File: src/rtl/id_ex_pipe_reg.sv
// -----------------------------------------------------------------------------
// id_ex_pipe_reg
//   ID->EX pipeline register for a 5-stage RV32I core. It captures the decoded
//   control bundle, operands, immediate and register indices from ID every
//   cycle. It also detects a load-use hazard against the instruction already in
//   EX and inserts a bubble when one is found. Branch/jump flush and downstream
//   hold are handled here too.
//
//   Edge priority: flush -> bubble, hold -> retain, load-use -> bubble,
//   otherwise capture ID.
//
// Optional feature (macro ID_EX_BUBBLE_CNT_EN):
//   When defined, the bubble_cnt port exists. The counter saturates and
//   counts only load-use bubbles.
//
// Ports:
//   clk, rst_n          clock (rising edge), async active-low reset
//   id_valid            ID slot holds a real instruction
//   id_pc, id_rs1_data, id_rs2_data, id_imm     XLEN-wide data
//   id_rs1, id_rs2, id_rd, id_funct3            register indices / funct3
//   id_jum .. id_writeback                      decoder control bits
//   flush               redirect from EX, kills the ID instruction
//   hold                stall from MEM/WB, freezes this register
//   load_use_stall      combinational, freezes PC and IF/ID
//   ex_valid, ex_*      registered copy of the ID bundle
//   bubble_cnt          saturating load-use bubble count (macro only)
// -----------------------------------------------------------------------------
module id_ex_pipe_reg #(
  parameter int XLEN  = 32,
  parameter int CNT_W = 16
) (
  input  logic            clk,
  input  logic            rst_n,
  input  logic            id_valid,
  input  logic [XLEN-1:0] id_pc,
  input  logic [XLEN-1:0] id_rs1_data,
  input  logic [XLEN-1:0] id_rs2_data,
  input  logic [XLEN-1:0] id_imm,
  input  logic [4:0]      id_rs1,
  input  logic [4:0]      id_rs2,
  input  logic [4:0]      id_rd,
  input  logic [2:0]      id_funct3,
  input  logic            id_jum,
  input  logic            id_branch,
  input  logic            id_wen_rf,
  input  logic            id_alu_src,
  input  logic            id_en_dmem,
  input  logic            id_load_store,
  input  logic [3:0]      id_alu_ctrl,
  input  logic [2:0]      id_funct3_dmem,
  input  logic [1:0]      id_writeback,
  input  logic            flush,
  input  logic            hold,
  output logic            load_use_stall,
  output logic            ex_valid,
  output logic [XLEN-1:0] ex_pc,
  output logic [XLEN-1:0] ex_rs1_data,
  output logic [XLEN-1:0] ex_rs2_data,
  output logic [XLEN-1:0] ex_imm,
  output logic [4:0]      ex_rs1,
  output logic [4:0]      ex_rs2,
  output logic [4:0]      ex_rd,
  output logic [2:0]      ex_funct3,
  output logic            ex_jum,
  output logic            ex_branch,
  output logic            ex_wen_rf,
  output logic            ex_alu_src,
  output logic            ex_en_dmem,
  output logic            ex_load_store,
  output logic [3:0]      ex_alu_ctrl,
  output logic [2:0]      ex_funct3_dmem,
  output logic [1:0]      ex_writeback
`ifdef ID_EX_BUBBLE_CNT_EN
  ,
  output logic [CNT_W-1:0] bubble_cnt
`endif
);

  // A load in EX (dmem enabled, not a store) writing a non-zero rd forces a
  // stall when either ID source matches. Both sources are always compared,
  // even for formats that lack rs2. This is conservative but cheap. A flush
  // cancels the stall, because the ID instruction is being killed anyway.
  logic ex_is_load;
  logic src_match;

  assign ex_is_load     = ex_valid & ex_en_dmem & ~ex_load_store & ex_wen_rf
                          & (ex_rd != 5'd0);
  assign src_match      = (id_rs1 == ex_rd) | (id_rs2 == ex_rd);
  assign load_use_stall = ex_is_load & id_valid & src_match & ~flush;

  // A bubble is produced by a flush (highest priority) or by a load-use stall
  // that is not overridden by hold.
  logic insert_bubble;
  assign insert_bubble = flush | (~hold & load_use_stall);

  always_ff @(posedge clk or negedge rst_n) begin
    if (!rst_n) begin
      ex_valid       <= 1'b0;
      ex_pc          <= '0;
      ex_rs1_data    <= '0;
      ex_rs2_data    <= '0;
      ex_imm         <= '0;
      ex_rs1         <= '0;
      ex_rs2         <= '0;
      ex_rd          <= '0;
      ex_funct3      <= '0;
      ex_jum         <= 1'b0;
      ex_branch      <= 1'b0;
      ex_wen_rf      <= 1'b0;
      ex_alu_src     <= 1'b0;
      ex_en_dmem     <= 1'b0;
      ex_load_store  <= 1'b0;
      ex_alu_ctrl    <= '0;
      ex_funct3_dmem <= '0;
      ex_writeback   <= '0;
    end else if (insert_bubble) begin
      ex_valid       <= 1'b0;
      ex_pc          <= '0;
      ex_rs1_data    <= '0;
      ex_rs2_data    <= '0;
      ex_imm         <= '0;
      ex_rs1         <= '0;
      ex_rs2         <= '0;
      ex_rd          <= '0;
      ex_funct3      <= '0;
      ex_jum         <= 1'b0;
      ex_branch      <= 1'b0;
      ex_wen_rf      <= 1'b0;
      ex_alu_src     <= 1'b0;
      ex_en_dmem     <= 1'b0;
      ex_load_store  <= 1'b0;
      ex_alu_ctrl    <= '0;
      ex_funct3_dmem <= '0;
      ex_writeback   <= '0;
    end else if (!hold) begin
      ex_valid       <= id_valid;
      ex_pc          <= id_pc;
      ex_rs1_data    <= id_rs1_data;
      ex_rs2_data    <= id_rs2_data;
      ex_imm         <= id_imm;
      ex_rs1         <= id_rs1;
      ex_rs2         <= id_rs2;
      ex_rd          <= id_rd;
      ex_funct3      <= id_funct3;
      // An invalid slot carries its data along, but every control bit is
      // masked. This ensures it can never write the RF or DMEM, or redirect.
      ex_jum         <= id_jum & id_valid;
      ex_branch      <= id_branch & id_valid;
      ex_wen_rf      <= id_wen_rf & id_valid;
      ex_alu_src     <= id_alu_src & id_valid;
      ex_en_dmem     <= id_en_dmem & id_valid;
      ex_load_store  <= id_load_store & id_valid;
      ex_alu_ctrl    <= id_valid ? id_alu_ctrl : 4'd0;
      ex_funct3_dmem <= id_valid ? id_funct3_dmem : 3'd0;
      ex_writeback   <= id_valid ? id_writeback : 2'd0;
    end
  end

`ifdef ID_EX_BUBBLE_CNT_EN
  // Counts only bubbles caused by the load-use rule. Flush bubbles and
  // held stall cycles do not count.
  logic count_bubble;
  assign count_bubble = ~flush & ~hold & load_use_stall;

  always_ff @(posedge clk or negedge rst_n) begin
    if (!rst_n) begin
      bubble_cnt <= '0;
    end else if (count_bubble && (bubble_cnt != {CNT_W{1'b1}})) begin
      bubble_cnt <= bubble_cnt + 1'b1;
    end
  end
`endif

endmodule

File: config.mk
export PLATFORM = asap7
export DESIGN_NAME = id_ex_pipe_reg
export DESIGN_NICKNAME = d
export VERILOG_FILES = /design/src/rtl/id_ex_pipe_reg.sv
export SDC_FILE = /design/constraint.sdc
export NUM_CORES = 1
export LEC_CHECK = 0
export BUFFER_PORTS_ARGS = -buffer_cell BUFx2_ASAP7_75t_R
export CORE_MARGIN = 2.5
export CORE_UTILIZATION = 49
export CORNER = BC
export DETAILED_ROUTE_END_ITERATION = 8
export HOLD_SLACK_MARGIN = 15.0
export PLACE_DENSITY = 0.86
export SYNTH_ARGS = -nofsm -noshare
export SYNTH_HDL_FRONTEND = slang
export SYNTH_SLANG_ARGS = --single-unit
File: constraint.sdc
# times in ps, capacitances in fF
create_clock -name clk -period 180 [get_ports clk]
set_input_delay 18 -clock clk [delete_from_list [all_inputs] [get_ports clk]]
set_output_delay 18 -clock clk [all_outputs]
set_load 0.5 [all_outputs]
Yosys cells after proc, flatten, opt, wreduce, memory -nomap -nowiden

Cells that the tools add are included.

Equal/unequal tests: 3
Bitwise logic cells: 19
Reduce and logical (&&, ||, !) cells: 1
Muxes and demuxes: 39

Operators by type and width:

| cell                                           | number |
|---|---|
| 2-to-1 mux 32 bit                              | 8 |
| 2-to-1 mux 5 bit                               | 6 |
| 2-to-1 mux 3 bit                               | 5 |
| AND 1 bit                                      | 14 |
| 2-to-1 mux 1 bit                               | 14 |
| 2-to-1 mux 4 bit                               | 3 |
| == test 5 bit                                  | 2 |
| 2-to-1 mux 2 bit                               | 3 |
| nonzero test 5 bit                             | 1 |
| NOT 1 bit                                      | 3 |
| != test 2 x 1 -> 1 bit (second input constant) | 1 |
| bitwise OR 1 bit                               | 2 |

Register bits: 162
Output and inout port bits: 163
Input port bits: 166

Depth between registers and ports, before layout

Gate-level depths: netlist of run 1.

Depth after elaboration: 10
Depth in mapped cells: 7
Depth with buffers taken out: 4

Least setup slack after synthesis of run 1

No wires, ideal clock.

Path kind: register to register
Start point: reg ex_rd[2]
End point: reg ex_rs1[0]
Arrival: 193.4 ps
Required time: 174.3 ps
Setup slack: -19.1 ps
Stages on the path, launching flop included: 7
Cell sequence: DFFASRHQNx1 > XNOR2x1 > OR5x1 > BUFx6f > BUFx6f > AND3x1 > AO221x2

Word-level cells in the longest chain between the ends: 8
Elaborated cells on any way between the ends: 12

Ends and longest elaborated chain:

| element                                                                     | RTL line | RTL |
|---|---|---|
| from (decl)                                                                 | 62       | `output logic [4:0] ex_rd,` |
| from (signal assigned)                                                      | 143      | `ex_rd <= id_rd;` |
| nonzero test 5 bit                                                          | 87       | `& (ex_rd != 5'd0);` |
| AND 1 bit                                                                   | 87       |  |
| AND 1 bit                                                                   | 89       | `assign load_use_stall = ex_is_load & id_valid & src_match & ~flush;` |
| AND 1 bit * (2 in a row)                                                    | 89       |  |
| AND 1 bit *                                                                 | 94       | `assign insert_bubble = flush \| (~hold & load_use_stall);` |
| bitwise OR 1 bit *                                                          | 94       |  |
| != test 2 x 1 -> 1 bit (no source line) or 2-to-1 mux 5 bit (tied branches) | -        |  |
| to (signal assigned)                                                        | 141      | `ex_rs1 <= id_rs1;` |
| to (decl)                                                                   | 60       | `output logic [4:0] ex_rs1,` |

Mark *: on every way between the ends. The rest lies on a longest branch, timed or not.
A chain may end at the register's enable or synchronous reset.

Final worst setup path of run 1

Start point: reg ex_rd[3]
End point: out load_use_stall

Word-level cells in the longest chain between the ends: 5
Elaborated cells on any way between the ends: 8

Ends and longest elaborated chain:

| element                  | RTL line | RTL |
|---|---|---|
| nonzero test 5 bit       | 87       |  |
| AND 1 bit                | 87       |  |
| AND 1 bit                | 89       |  |
| AND 1 bit * (2 in a row) | 89       |  |
| to (decl)                | 54       | `output logic load_use_stall,` |

Marks and branches as above.

==> results of run 1 <==
## path summary, 6_finish.rpt
check	end
min in group asynchronous	ex_rs1_data[27]$_DFFE_PN0P_
min	ex_rs2_data[27]$_DFFE_PN0P_
max reg2reg	ex_pc[19]$_DFFE_PN0P_
max in group asynchronous	ex_imm[0]$_DFFE_PN0P_
max	load_use_stall
min reg2reg	ex_alu_ctrl[0]$_DFFE_PN0P_
## report_power, final
part	switching [mW]	internal (mW)
sequential	0.112	1.15
combinational	0.513	0.691
clock	0.581	0.719
total	1.21	2.56
## critical path: stages, from the launching register on
cell and delay, ps:
DFFASRHQNx1_ASAP7_75t_R 54, BUFx6f_ASAP7_75t_R 20, XNOR2x1_ASAP7_75t_R 14, OR5x2_ASAP7_75t_R 40
AO211x2_ASAP7_75t_R 22, INVx2_ASAP7_75t_R 6, BUFx3_ASAP7_75t_R 12
## kinds of logic (layout without fill, tap and decap cells)
group,Yosys count,after routing,synth area share [%]
simple gates,447,447,27.2
flops,162,162,42.7
compound gates,163,163,17.3
other cells,1,162,0.0304
xor+xnor,10,10,1.20
buf+inv,267,1114,11.6
## cell usage in the layout (no fill, tap or decap), drive strengths merged
| cell type | n |
|---|---|
| AO32 | 16 |
| NOR2 | 147 |
| OR5 | 3 |
| TIEHI | 162 |
| BUF | 939 |
| CKINVDC | 1 |
| XNOR2 | 10 |
| AND5 | 1 |
| AO211 | 1 |
| AND3 | 156 |
| OR2 | 2 |
| AO221 | 146 |
| INV | 174 |
| DFFASRHQN | 162 |
| AND2 | 138 |
## repair_timing
action	4_1_cts	5_1_grt
gates resized for setup	39	12
endpoints found under the setup margin	166	167
pin swaps	6	3
endpoints found under the hold margin	324	83
setup buffers	12	5
hold buffers	336	177
cloned	6	0
## area by class of cell
cell class	instances	area share (%)
timing repair buffer	917	32.2
multi-input combinational	620	29.6
sequential	162	27.6
inverter	166	3.30
tie	162	3.19
clock buffer	22	1.99
tap	124	1.63
clock inverter	9	0.466
## metrics by stage
stage | utilization (%) | power [mW] | setup TNS (ps) | std cells | cell area (um^2)
2_1_floorplan | - | 1.82 | -2566 | 1211 | 151
3_3_place_gp | 61.4 | 2.14 | -3827 | 1617 | 175
3_5_place_dp | 61.4 | 2.16 | -4467 | 1617 | 175
4_1_cts | 73.0 | 3.61 | -7679 | 2000 | 209
5_1_grt | 77.8 | 3.84 | -8639 | 2182 | 222
6_report | 77.8 | 3.76 | -8224 | 2182 | 222
## metal layers
metal	up-vias	part of all wire, %	GRT usage (%)
M4	334	19	6.06
M7	-	0	0
M2	7888	26	23.9
M3	2019	48	24.5
M1	5370	-	-
M6	0	0	0
M5	0	6.9	4.38
## sequential cells by signal, summed over array words and instances (netlist names), 2 cells and up
signal,count
ex_alu_ctrl,4
ex_funct3,3
ex_funct3_dmem,3
ex_imm,32
ex_pc,32
ex_rd,5
ex_rs1,5
ex_rs1_data,32
ex_rs2,5
ex_rs2_data,32
ex_writeback,2
==> results.md, run 1 <==
Finish:
- 0 antenna diodes ended up in the layout.
- Compared with the post-synthesis result, the final layout area differs by 54.4%.
- Across the whole layout, storage elements account for 61.4 um^2.
- At the end of the flow, the number of nets in the layout was between 2k and 2.5k.
- The count of filler cells inserted in the layout is about 960.
- The layout cell share with drive strength beyond 1 is roughly 58%.
- The multi-input combinational cell area is around 66 um^2.

Worst setup path:
- In this run the worst setup path begins at ex_rd[3]$_DFFE_PN0P_.
- For the worst setup path, the data required time is roughly 160 ps.
- The data arrival time of the critical path is about 240 ps.
- The startpoint type of the worst setup path is a flop.
- The kind of end point of the critical path is an output port.
- Setup slack on the worst reg-to-reg path comes out at -61 ps.
- The worst register-to-register path has a depth of 8.
- The kind of critical path is flop to output port.
- The critical-path maximum fanout is 3.
- In this run the critical register-to-register path is launched from ex_rd[3]$_DFFE_PN0P_.

Drt:
- The total number of vias is between 15k and 20k.
- The remaining antenna violation count is 0.
- After detailed routing, the wire length on M2 is 1490 um.
- The routed length on M3 is ~2800 um.
- Dividing the detail-routed via count by the number of cells gives just over 7.
- The routed design has about 5700 um of wire.
- The final routed DRC violation total is 0.
- The M4 routed wirelength is roughly 1100 um.
- The number of detailed-routing iterations run before antenna repair is 5.
- The average wire length per cell after detail routing is roughly 2.6 um.
- The DRC marker count from the first detailed-route iteration is roughly 660.

Synthesis:
- The fraction of post-synthesis cell area in the top cell type by area is between 40% and 50%.
- The count of synthesis-stage warnings from yosys is 1.
- By area the synthesized netlist is led by DFFASRHQNx1_ASAP7_75t_R 43%, AO221x2_ASAP7_75t_R 11%, AND3x1_ASAP7_75t_R 9.5%.
- The gate count after technology mapping is between 1k and 1.5k.
- The most instantiated library cell after synthesis is INVx1_ASAP7_75t_R.
- A synthesized cell averages between 0.1 and 0.15 um^2.
- The number of synthesized register bits is approximately 160.
- The count of different cell masters after synthesis is 19.
- For this run, the leading register cell type out of synthesis is DFFASRHQNx1_ASAP7_75t_R.
- Sequential cells were found to cover between 40% and 50% of the synthesized design area.
- Counting instances in the post-synthesis netlist gives the leading cell types as 166 x INVx1_ASAP7_75t_R, 162 x DFFASRHQNx1_ASAP7_75t_R, 156 x AND3x1_ASAP7_75t_R.
- The largest total area in the synthesized netlist belongs to DFFASRHQNx1_ASAP7_75t_R.
- The mapped netlist covers between 100 and 150 um^2.
- The fraction of registers with async set or reset after synthesis is 100%.

Place:
- Before CTS, the worst setup slack after placement is -32.0 ps.
- The half-perimeter wire length after detailed placement is 3180 um.
- The global placer's final weighted congestion is around 0.56.
- The count of input and output buffers is roughly 330.

STA:
- The worst path uses 141% of the clock period.
- Setup violations remaining at the end of the flow were counted as ~170.
- After layout, the minimum clock period comes to around 250 ps.
- The count of final hold-check violations came to 0.
- After layout, the worst setup slack is -74.5 ps.
- The clock arrives with 5.27 ps of skew.
- The fmax is roughly 4000 MHz.
- Setup repair after global routing could not meet its margin everywhere.
- For the pin with the worst max-slew slack, the measured transition is 202 ps.
- The worst hold margin is 15.1 ps.
- The max-slew violation count is 0.
- The remaining max-slew budget at the tightest pin is between 30% and 40%.

Power and ir drop:
- The worst vdd rail ir drop is around 8.2 mV.
- For this design the static power due to leakage is between 100 and 150 nW.
- Power spread over the standard cell area amounts to around 17000 nW/um^2.

Clock tree:
- The clock passes through at most 2 buffers.
- The root buffer cell chosen for the clock tree is BUFx4_ASAP7_75t_R.
- After clock tree synthesis, the clock-pin slew on the worst setup and hold paths is about 19 ps.
- The CTS tree is built.
- Clock latency on the worst-skew pair, taken at its later pin, is roughly 66 ps.
- The TritonCTS buffer count is 17.
- The CTS sink count is between 150 and 200.
- The maximum level of the CTS H-tree is 4.

Global routing:
- The first global-routing pass estimated approximately 7400 um of wire.
- The number of global-route vias before repair came to about 13k.
- The total routing resource utilization after global routing is 12.0%.
- The total overflow left after global routing is 0.
- Entering global routing, the biggest net connects 75 pins.

Floorplan:
- For this configuration, the core starts out at a cell density of between 50% and 60%.
- Measured along the x axis, the die boundary spans 22.1 um.
- about 330 I/O pins were placed.
- The y dimension of the die is about 22 um.
- The overall die area is ~490 um^2.
- In this run the standard cell core region covers between 200 and 300 um^2.
- The count of standard-cell rows is slightly above 60.

Outcome:
- The flow ran to the end, but the final reports show violations.
- The checks that failed: negative setup slack.

Worst hold path:
- In this run the most critical hold path is launched from id_rs2_data[27].
- The tightest min-delay check is of the primary input to flop type.
- The count of cells along the worst hold path is 6.

Flow run:
- The max-capacitance violation count is 0.
No activity file was read; power rests on OpenSTA's default activity.
==> run 2: changes to the inputs <==
- CORE_UTILIZATION: 49 -> 30
- PLACE_DENSITY: 0.86 -> 0.6
==> results.md, run 2 (synthesis results as in run 1) <==
Floorplan:
- The floorplan has 80 rows.
- The core region is around 470 um^2.
- For this configuration, the core starts out at a cell density of a little under a third.
- The y dimension of the die is between 20 and 30 um.
- The die covers between 700 and 800 um^2.
- around 330 I/O pins were placed.
- In this run the horizontal extent of the chip is 26.9 um.

Finish:
- Of the cells placed in the final design, the portion with a size suffix greater than 1 is between 50% and 60%.
- Leaving out fill and tap cells, the most frequent cells in the layout are 827 x BUFx2_ASAP7_75t_R, 162 x DFFASRHQNx1_ASAP7_75t_R, 162 x TIEHIx1_ASAP7_75t_R.
- Relative to the synthesized area, the layout overhead comes to 61.1%.
- The final core utilization is about half.
- Once layout is complete, the cells apart from fillers number roughly 2.2k.
- The multi-input combinational cells in the finished layout cover a total of around 66 um^2.
- The number of antenna diodes in the final layout is 0.
- The area of all sequential standard cells is a little over 60 um^2.
- The library cell used most frequently in the layout, excluding fill and tap cells, is BUFx2_ASAP7_75t_R.
- Summing all non-filler instances in the final layout gives an area of between 200 and 250 um^2.
- In the final design database the tool counted approximately 2.2k nets.
- The count of filler cells inserted in the layout is around 2.3k.

Worst setup path:
- The data arrival time of the critical path is ~230 ps.
- The worst setup path is of the flop to output port kind.
- Along the worst path, the maximum fanout reaches 4.
- STA classifies the critical path endpoint as an output port.
- The worst setup path is launched from a flop.
- The required time of the critical path is about 160 ps.

Clock tree:
- The clock-pin slew on the worst setup and hold paths is 11 ps.
- The tree is rooted in a BUFx8_ASAP7_75t_R.
- The insertion delay of the later-clocked pin in the worst-skew pair is roughly 63 ps.
- The H-tree generated during clock tree synthesis spans 4 levels.
- The CTS tree is built.
- The maximum number of buffers from clock root to sink is 2.
- The TritonCTS buffer count is 17.
- The CTS sink count is between 150 and 200.

Drt:
- For this run, design rule violations remaining after detail routing come to 0.
- The total number of vias is about 15k.
- Using the TritonRoute via totals, the vias-per-cell ratio works out to about 6.5.
- The number of detailed-routing iterations run before antenna repair is 5.
- The average wire length per cell after detail routing is about 2.4 um.
- The DRC marker count from the first detailed-route iteration is about 500.
- The remaining antenna violation count is 0.
- The aggregate routed wire length is 5320 um.

Outcome:
- The final reports fail on negative setup slack.
- The flow ran to the end, but the final reports show violations.

Power and ir drop:
- The worst vdd rail ir drop is just under 10 mV.
- The total power divided by cell area is roughly 18000 nW/um^2.
- The post-route total power is about 4 mW.
- In this run the static leakage power is roughly 140 nW.

Place:
- Detailed placement ended at an HPWL of about 3500 um.
- The setup slack at placement is -31.0 ps.
- In this run the cell area measured after placement is approximately 180 um^2.
- The global placer's final weighted congestion is 0.529.
- The count of input and output buffers is approximately 330.
- Including well taps, the total number of placed cells is around 1.7k.

STA:
- For the final database, setup skew stands at about 6.6 ps.
- In the post-route analysis, the smallest setup slack over all paths is -70.3 ps.
- For the pin with the worst max-slew slack, the measured transition is ~190 ps.
- The count of final hold-check violations is 0.
- The share of the clock period used by the worst path is 139%.
- Setup violations remaining at the end of the flow were counted as 163.
- Setup repair after global routing could not meet its margin everywhere.
- Based on the critical path, the design can be clocked at up to ~4000 MHz.
- For the finished layout, the period the worst path requires is 250 ps.
- The max-slew violation count is 0.
- Headroom to the max-slew limit came out at 41.0%.

Global routing:
- Global routing consumed, over all layers together, 8.13% of the routing resources.
- Entering global routing, the biggest net connects approximately 120 pins.
- The global-route wire length before repair is around 7400 um.
- The number of global-route vias before repair came to ~13k.
- The overall overflow remaining after global route is 0.

Flow run:
- Across the run, the number of max-cap violations was 0.

Worst hold path:
- The tightest min-delay check is of the primary input to flop type.
-- run 2: cell types whose count changed in the layout (fill, tap and decap cells not counted), moves of 4 or more --
cell                      before  now
BUFx12f_ASAP7_75t_R            9   28
CKINVDCx5p33_ASAP7_75t_R       1    5
BUFx6f_ASAP7_75t_R            30   40
BUFx16f_ASAP7_75t_R            0   16
BUFx2_ASAP7_75t_R            833  827
BUFx10_ASAP7_75t_R            16    0
-- run 2: layout make-up --
cell class	instances	area share (%)
Clock buffer	17	2.29
Sequential cell	162	26.5
Tap cell	160	2.01
Clock inverter	15	1.18
Timing Repair Buffer	937	33.4
Multi-Input combinational cell	620	28.4
Tie cell	162	3.06
Inverter	166	3.17
-- run 2: per-stage QoR --
stage	TNS, ps	hold WS [ps]
2_1_floorplan	-2566	1.10
3_3_place_gp	-4134	24.1
3_5_place_dp	-4202	23.8
4_1_cts	-7080	-14.0
5_1_grt	-8823	14.7
6_report	-8049	17.2
-- run 2: critical path: stages, from the launching register on --
cell and delay (ps):
DFFASRHQNx1_ASAP7_75t_R 56, XNOR2x1_ASAP7_75t_R 21, OR5x2_ASAP7_75t_R 43, BUFx6f_ASAP7_75t_R 15
AO211x2_ASAP7_75t_R 20, INVx2_ASAP7_75t_R 6, BUFx3_ASAP7_75t_R 11
-- run 2: final timing paths --
check | startpoint | end | slack (ps) | depth (start not counted)
worst max register to register | ex_rd[4]$_DFFE_PN0P_ | ex_rs2_data[2]$_DFFE_PN0P_ | -60 | 9
worst max-delay path | ex_rd[4]$_DFFE_PN0P_ | load_use_stall | -70 | 6
worst min register to register | ex_writeback[1]$_DFFE_PN0P_ | ex_writeback[1]$_DFFE_PN0P_ | 47 | 2
min in group asynchronous | rst_n | ex_rd[1]$_DFFE_PN0P_ | 28 | 6
max in group asynchronous | rst_n | ex_imm[21]$_DFFE_PN0P_ | 89 | 7
worst min-delay path | id_rd[0] | ex_rd[0]$_DFFE_PN0P_ | 17 | 5
-- run 2: what timing repair did --
action,in CTS,in global routing
pin swaps,8,20
gates resized for setup,59,46
setup endpoints to repair,165,167
gates cloned,9,9
endpoints found under the hold margin,324,61
setup buffers,10,9
hold buffers,346,160
-- run 2: metal layers --
layer / GRT usage, % / vias up / wire, um
M7: 0 / - / 0
M2: 16.7 / 7709 / 1730
M6: 0 / 0 / 7
M3: 15.1 / 1278 / 2440
M1: - / 5408 / -
M4: 4.93 / 211 / 860
M5: 3.42 / 4 / 283
-- run 2: power by group --
| part | internal (mW) | total, mW | switching (mW) |
|---|---|---|---|
| combinational | 0.724 | 1.22 | 0.491 |
| clock | 0.909 | 1.61 | 0.698 |
| sequential | 1.15 | 1.26 | 0.107 |
| total | 2.78 | 4.08 | 1.30 |
